File: src/rtl/io_pkg.sv
// Shared definitions for the IO Module input path: FSM state encoding and
// default stream/word geometry.
package io_pkg;

    localparam int IO_BYTE_WIDTH     = 8;
    localparam int IO_BYTES_PER_WORD = 4;

    typedef enum logic [2:0] {
        IO_IDLE    = 3'd0,
        IO_CLEAR   = 3'd1,
        IO_COLLECT = 3'd2,
        IO_WRITE   = 3'd3,
        IO_DONE    = 3'd4
    } io_state_e;

endpackage

File: src/rtl/io_byte_packer.sv
// Shift register that packs incoming bytes big-endian into one word and
// flags the byte that completes the word.
module io_byte_packer
    import io_pkg::*;
#(
    parameter int BYTE_WIDTH     = IO_BYTE_WIDTH,
    parameter int BYTES_PER_WORD = IO_BYTES_PER_WORD
) (
    input  logic                                 clk,
    input  logic                                 rst_n,
    input  logic                                 clear,
    input  logic                                 accept,
    input  logic [BYTE_WIDTH-1:0]                byte_in,
    output logic [BYTE_WIDTH*BYTES_PER_WORD-1:0] word,
    output logic                                 word_ready
);

    localparam int IDX_W  = $clog2(BYTES_PER_WORD);
    localparam int WORD_W = BYTE_WIDTH * BYTES_PER_WORD;

    logic [IDX_W-1:0]  idx_r;
    logic [WORD_W-1:0] pack_r;

    // Combinational only towards the FSM next-state logic, never to an output.
    assign word_ready = accept && (idx_r == IDX_W'(BYTES_PER_WORD - 1));
    assign word       = pack_r;

    // Byte index and pack register; older bytes move towards the MSBs.
    always_ff @(posedge clk or negedge rst_n) begin
        if (!rst_n) begin
            idx_r  <= {IDX_W{1'b0}};
            pack_r <= {WORD_W{1'b0}};
        end else if (clear) begin
            idx_r  <= {IDX_W{1'b0}};
            pack_r <= {WORD_W{1'b0}};
        end else if (accept) begin
            pack_r <= {pack_r[WORD_W-BYTE_WIDTH-1:0], byte_in};
            idx_r  <= word_ready ? {IDX_W{1'b0}} : idx_r + IDX_W'(1);
        end
    end

endmodule

File: src/rtl/io_load_controller.sv
// IO Module input-path front end: packs the byte stream into words and writes
// them to coefficient memory at the address supplied by the external counter.
module io_load_controller
    import io_pkg::*;
#(
    parameter int BYTE_WIDTH     = IO_BYTE_WIDTH,
    parameter int BYTES_PER_WORD = IO_BYTES_PER_WORD,
    parameter int ADDR_WIDTH     = 8
) (
    input  logic                                 clk,
    input  logic                                 rst_n,
    input  logic                                 load_start,
    input  logic [ADDR_WIDTH-1:0]                word_count,
    input  logic                                 in_valid,
    input  logic [BYTE_WIDTH-1:0]                in_data,
    output logic                                 in_ready,
    input  logic [ADDR_WIDTH-1:0]                cnt_value,
    output logic                                 cnt_clear,
    output logic                                 cnt_enable,
    output logic                                 cnt_up_down,
    output logic [ADDR_WIDTH-1:0]                cnt_limit,
    output logic                                 mem_we,
    output logic [ADDR_WIDTH-1:0]                mem_addr,
    output logic [BYTE_WIDTH*BYTES_PER_WORD-1:0] mem_wdata,
    output logic                                 busy,
    output logic                                 done
);

    io_state_e             state_r;
    io_state_e             state_s;
    logic [ADDR_WIDTH-1:0] cnt_limit_r;
    logic                  busy_r;
    logic                  accept_s;
    logic                  word_ready_s;

    assign accept_s = in_valid && (state_r == IO_COLLECT);

    io_byte_packer #(
        .BYTE_WIDTH     (BYTE_WIDTH),
        .BYTES_PER_WORD (BYTES_PER_WORD)
    ) u_packer (
        .clk        (clk),
        .rst_n      (rst_n),
        .clear      (state_r == IO_CLEAR),
        .accept     (accept_s),
        .byte_in    (in_data),
        .word       (mem_wdata),
        .word_ready (word_ready_s)
    );

    // State register, latched load length and busy flag.
    always_ff @(posedge clk or negedge rst_n) begin
        if (!rst_n) begin
            state_r     <= IO_IDLE;
            cnt_limit_r <= {ADDR_WIDTH{1'b0}};
            busy_r      <= 1'b0;
        end else begin
            state_r <= state_s;
            busy_r  <= (state_s != IO_IDLE);
            if ((state_r == IO_IDLE) && load_start) begin
                cnt_limit_r <= word_count;
            end
        end
    end

    // Next-state logic plus strobes decoded from the current state only.
    always_comb begin
        state_s    = state_r;
        in_ready   = 1'b0;
        cnt_clear  = 1'b0;
        cnt_enable = 1'b0;
        mem_we     = 1'b0;
        done       = 1'b0;
        case (state_r)
            IO_IDLE: begin
                if (load_start) begin
                    state_s = IO_CLEAR;
                end else begin
                    state_s = IO_IDLE;
                end
            end
            IO_CLEAR: begin
                cnt_clear = 1'b1;
                state_s   = IO_COLLECT;
            end
            IO_COLLECT: begin
                in_ready = 1'b1;
                if (word_ready_s) begin
                    state_s = IO_WRITE;
                end else begin
                    state_s = IO_COLLECT;
                end
            end
            IO_WRITE: begin
                mem_we     = 1'b1;
                cnt_enable = 1'b1;
                // The counter wraps to 0 on this same enable, ready for the next load.
                if (cnt_value == cnt_limit_r) begin
                    state_s = IO_DONE;
                end else begin
                    state_s = IO_COLLECT;
                end
            end
            IO_DONE: begin
                done    = 1'b1;
                state_s = IO_IDLE;
            end
            default: begin
                state_s = IO_IDLE;
            end
        endcase
    end

    assign cnt_up_down = 1'b1;
    assign cnt_limit   = cnt_limit_r;
    assign mem_addr    = cnt_value;
    assign busy        = busy_r;

endmodule

File: config.mk
export PLATFORM = ihp-sg13g2
export DESIGN_NAME = io_load_controller
export DESIGN_NICKNAME = d
export VERILOG_FILES = /design/src/rtl/io_pkg.sv /design/src/rtl/io_byte_packer.sv /design/src/rtl/io_load_controller.sv
export SDC_FILE = /design/constraint.sdc
export NUM_CORES = 1
export LEC_CHECK = 0
export BUFFER_PORTS_ARGS = -buffer_cell sg13g2_buf_2
export CAP_MARGIN = 15
export CORE_MARGIN = 20
export CORE_UTILIZATION = 45
export CTS_BUF_LIST = sg13g2_buf_8
export DETAILED_ROUTE_END_ITERATION = 6
export GPL_TIMING_DRIVEN = 0
export PLACE_DENSITY = 0.73
export SLEW_MARGIN = 20
export SYNTH_ARGS = -nofsm -noshare
export SYNTH_HDL_FRONTEND = slang
export SYNTH_HIERARCHICAL = 1
export SYNTH_SLANG_ARGS = --single-unit
File: constraint.sdc
create_clock -name clk -period 1.35 [get_ports clk]
set_input_delay 0.405 -clock clk [delete_from_list [all_inputs] [get_ports clk]]
set_output_delay 0.405 -clock clk [all_outputs]
set_load 0.02 [all_outputs]
==> qor.csv <==
stage,metric,value,unit
timing,final-setup-viol-count,0,
route,first_pass_iters,4,
route,wl_metal4,30,um
final_layout,num-nets-final,348,
floorplanning,die_area,17800,um^2
place,hpwl,6740,um
power_and_ir_drop,p_sw,1200,uW
final_layout,regArea,2260,um^2
synthesis,ys_seq_area_frac,0.574,
timing,finalSetupTns,0,ns
clock_tree,cts_root_buf,buf_8,
synthesis,avgSynthCellArea,19.0,um^2
critical_path,arrival,1.29,ns
global_routing,overflow,0,
critical_path,regToRegStartpoint,state_r[1],
final_layout,nFillCells,420,
synthesis,syn_inst,207,
power_and_ir_drop,vdd_ir_drop_max,10.0,mV
floorplanning,start_util,0.485,
timing,drv_fanout,0,
min_path,min_path_type,reg2reg,
power_and_ir_drop,p_seq_frac,0.554,
synthesis,synth_flop_cell,dfrbpq_1,
synthesis,synth_top_area_cell,dfrbpq_1,
critical_path,path_class,reg2reg,
place,finalWeightedCongestion,0.504,
synthesis,yosys_warnings,4,
clock_tree,clk_pin_slew,0.03,ns
timing,worst_hold_slack,0.296,ns
global_routing,grt.total_usage,0.0658,
timing,slew_headroom,0.904,
power_and_ir_drop,power.share.clock,0.172,
timing,clock_skew,0.00108,ns
clock_tree,clkLatencyLatePin,0.17,ns
timing,worstMarginPinSlew,0.240,ns
route,drtIter0Drc,29,
route,wl_per_cell,26.1,um
synthesis,synth_area_leaders,"dfrbpq_1 57%, a21oi_1 7.6%, nand2b_1 7.4%, nand2_1 6.5%, buf_16 4.6%",
place,post-place-ws,-0.398,ns
route,drc_errors,0,
global_routing,grt_pass1_wl,12500,um
critical_path,r2r_cells,10,
final_layout,drive_gt1_frac,0.359,
critical_path,crit_path_end_kind,flop,
global_routing,grt_pass1_vias,1778,
global_routing,grt_max_degree,9,
synthesis,ys_types,22,
synthesis,ys_ff_latch,46,
status,status,"complete, no violations",
critical_path,setup.worst_path.end,state_r[0],
critical_path,critPathLaunch,state_r[1],
final_layout,multi_input_area,1310,um^2
place,port_buffers,81,
critical_path,rrSetupSlack,0.11,ns
floorplanning,nWellTaps,0,
flow_run,cap_violations,0,
power_and_ir_drop,p_sw_frac,0.249,
route,route.metal3.wl,3290,um
synthesis,syn-num-nets,235,
final_layout,antenna_cells,0,
clock_tree,h-tree-depth,3,
power_and_ir_drop,power.share.combinational,0.274,
timing,final_max_slew_viol_count,0,
timing,layout_setup_ws,0.109,ns
synthesis,synth_area,3920,um^2
floorplanning,core,8100,um^2
floorplanning,rows,23,
timing,min_period,1.24,ns
final_layout,syn2layout_area_growth,29.3,%
critical_path,cp-start-kind,flop,
critical_path,reg2reg_to,state_r[0],
floorplanning,die_h,133,um
critical_path,cp_max_fo,8,
route,vias_per_cell,5.32,
power_and_ir_drop,internal_power,3620,uW
route,wl_metal2,5020,um
clock_tree,cts_made_buffers,9,
clock_tree,cts_tree,built,
timing,rsz0062_at_grt,no,
floorplanning,dieWidth,133,um
synthesis,synth_top_area_frac,0.574,
route,vias,1701,
floorplanning,pin_count,83,
timing,fmax,806,MHz
critical_path,required,1.40,ns
synthesis,synthMostInstantiatedCell,dfrbpq_1,
global_routing,antenna_found_initial,0,
timing,hold_viol_final,0,
clock_tree,clk_path_buf_depth,2,
synthesis,synth_common_cells,"46 x dfrbpq_1, 35 x nand2_1, 33 x a21oi_1",
route,final_antenna_net_count,0,
clock_tree,cts_num_sinks,46,
power_and_ir_drop,powerDensity,951,nW/um^2
power_and_ir_drop,p_leak,0.225,uW
timing,min_period_over_period,0.920,
route,drt_wl_total,8340,um
state kept, by name (all words and copies together) (netlist names):
name,flops
cnt_limit,8
busy,1
state_r,3
u_packer/word,32
u_packer/idx_r,2
through the flow:
| stage | utilization | cells | total power [uW] | cell area (um^2) |
|---|---|---|---|---|
| after CTS | 0.623 | 319 | 4860 | 5040 |
| after global placement | 0.575 | 288 | 3960 | 4660 |
| final | 0.627 | 320 | 4830 | 5070 |
| after floorplan | - | 207 | 3450 | 3920 |
| after detailed placement | 0.592 | 307 | 4020 | 4800 |
| after global routing | 0.627 | 320 | 5050 | 5070 |
area by class of cell:
| class | count | area share |
|---|---|---|
| Inverter | 3 | 0.00322 |
| Clock inverter | 2 | 0.00215 |
| Clock buffer | 9 | 0.0418 |
| Buffer | 22 | 0.0676 |
| Multi-Input combinational cell | 135 | 0.259 |
| Timing Repair Buffer | 102 | 0.180 |
| Tie cell | 1 | 0.00143 |
| Sequential cell | 46 | 0.445 |
cell usage in the layout (no fill, tap or decap), types with 4 or more instances in the layout:
cell type / count
nand2_1: 35
nand2b_1: 32
dfrbpq_1: 44
buf_8: 10
buf_16: 4
a21oi_1: 33
buf_1: 24
mux2_1: 9
inv_1: 5
buf_2: 92
xnor2_1: 9
per-layer routing:
layer,up-vias,track usage,share of wire
Metal4,0,0,0.0036
Metal2,765,0.185,0.60
Metal1,926,-,-
Metal5,-,0,0
Metal3,10,0.0909,0.39
worst max-delay path, stage by stage (launching register included):
cell and delay, ns:
dfrbpq_2 0.20, inv_1 0.04, nor3_2 0.12, and2_2 0.16
buf_16 0.08, buf_8 0.09, buf_16 0.08, buf_2 0.12
and3_1 0.14, nand2_1 0.05, nand2_1 0.04
what timing repair did:
item | 4_1_cts | 5_1_grt
setup buffers | 1 | 1
pin swaps | 1 | 1
hold buffers | 0 | 0
endpoints found under the setup margin | 32 | 18
resized for setup | 5 | 8
power by group through the flow:
stage	clock network (uW)	registers, uW	logic [uW]
5_1_grt	894	2720	1440
3_5_place_dp	0	2690	1330
6_report	828	2670	1320
4_1_cts	844	2680	1340
3_3_place_gp	0	2680	1280
2_1_floorplan	0	2900	556
how the worst min path moves through the flow:
stage | end | from | cells after the start
finish | u_packer/word[10] | u_packer/word[2] | 2
CTS | u_packer/word[10] | u_packer/word[2] | 2
global placement | u_packer/word[23] | u_packer/word[15] | 2
floorplan | busy | state_r[2] | 1
detailed placement | u_packer/word[10] | u_packer/word[2] | 2
global route | u_packer/word[10] | u_packer/word[2] | 2
logic make-up (layout without fill, tap and decap cells):
family	Yosys count	in the layout	synth area share
AND/OR/NAND/NOR	84	84	0.181
AO/OA/AOI/OAI	33	33	0.0763
buffers and inverters	25	138	0.0916
flip-flops	46	46	0.574
other	1	1	0.00185
multiplexers	9	9	0.0416
XOR/XNOR	9	9	0.0333
(Power assumes the default switching activity.)
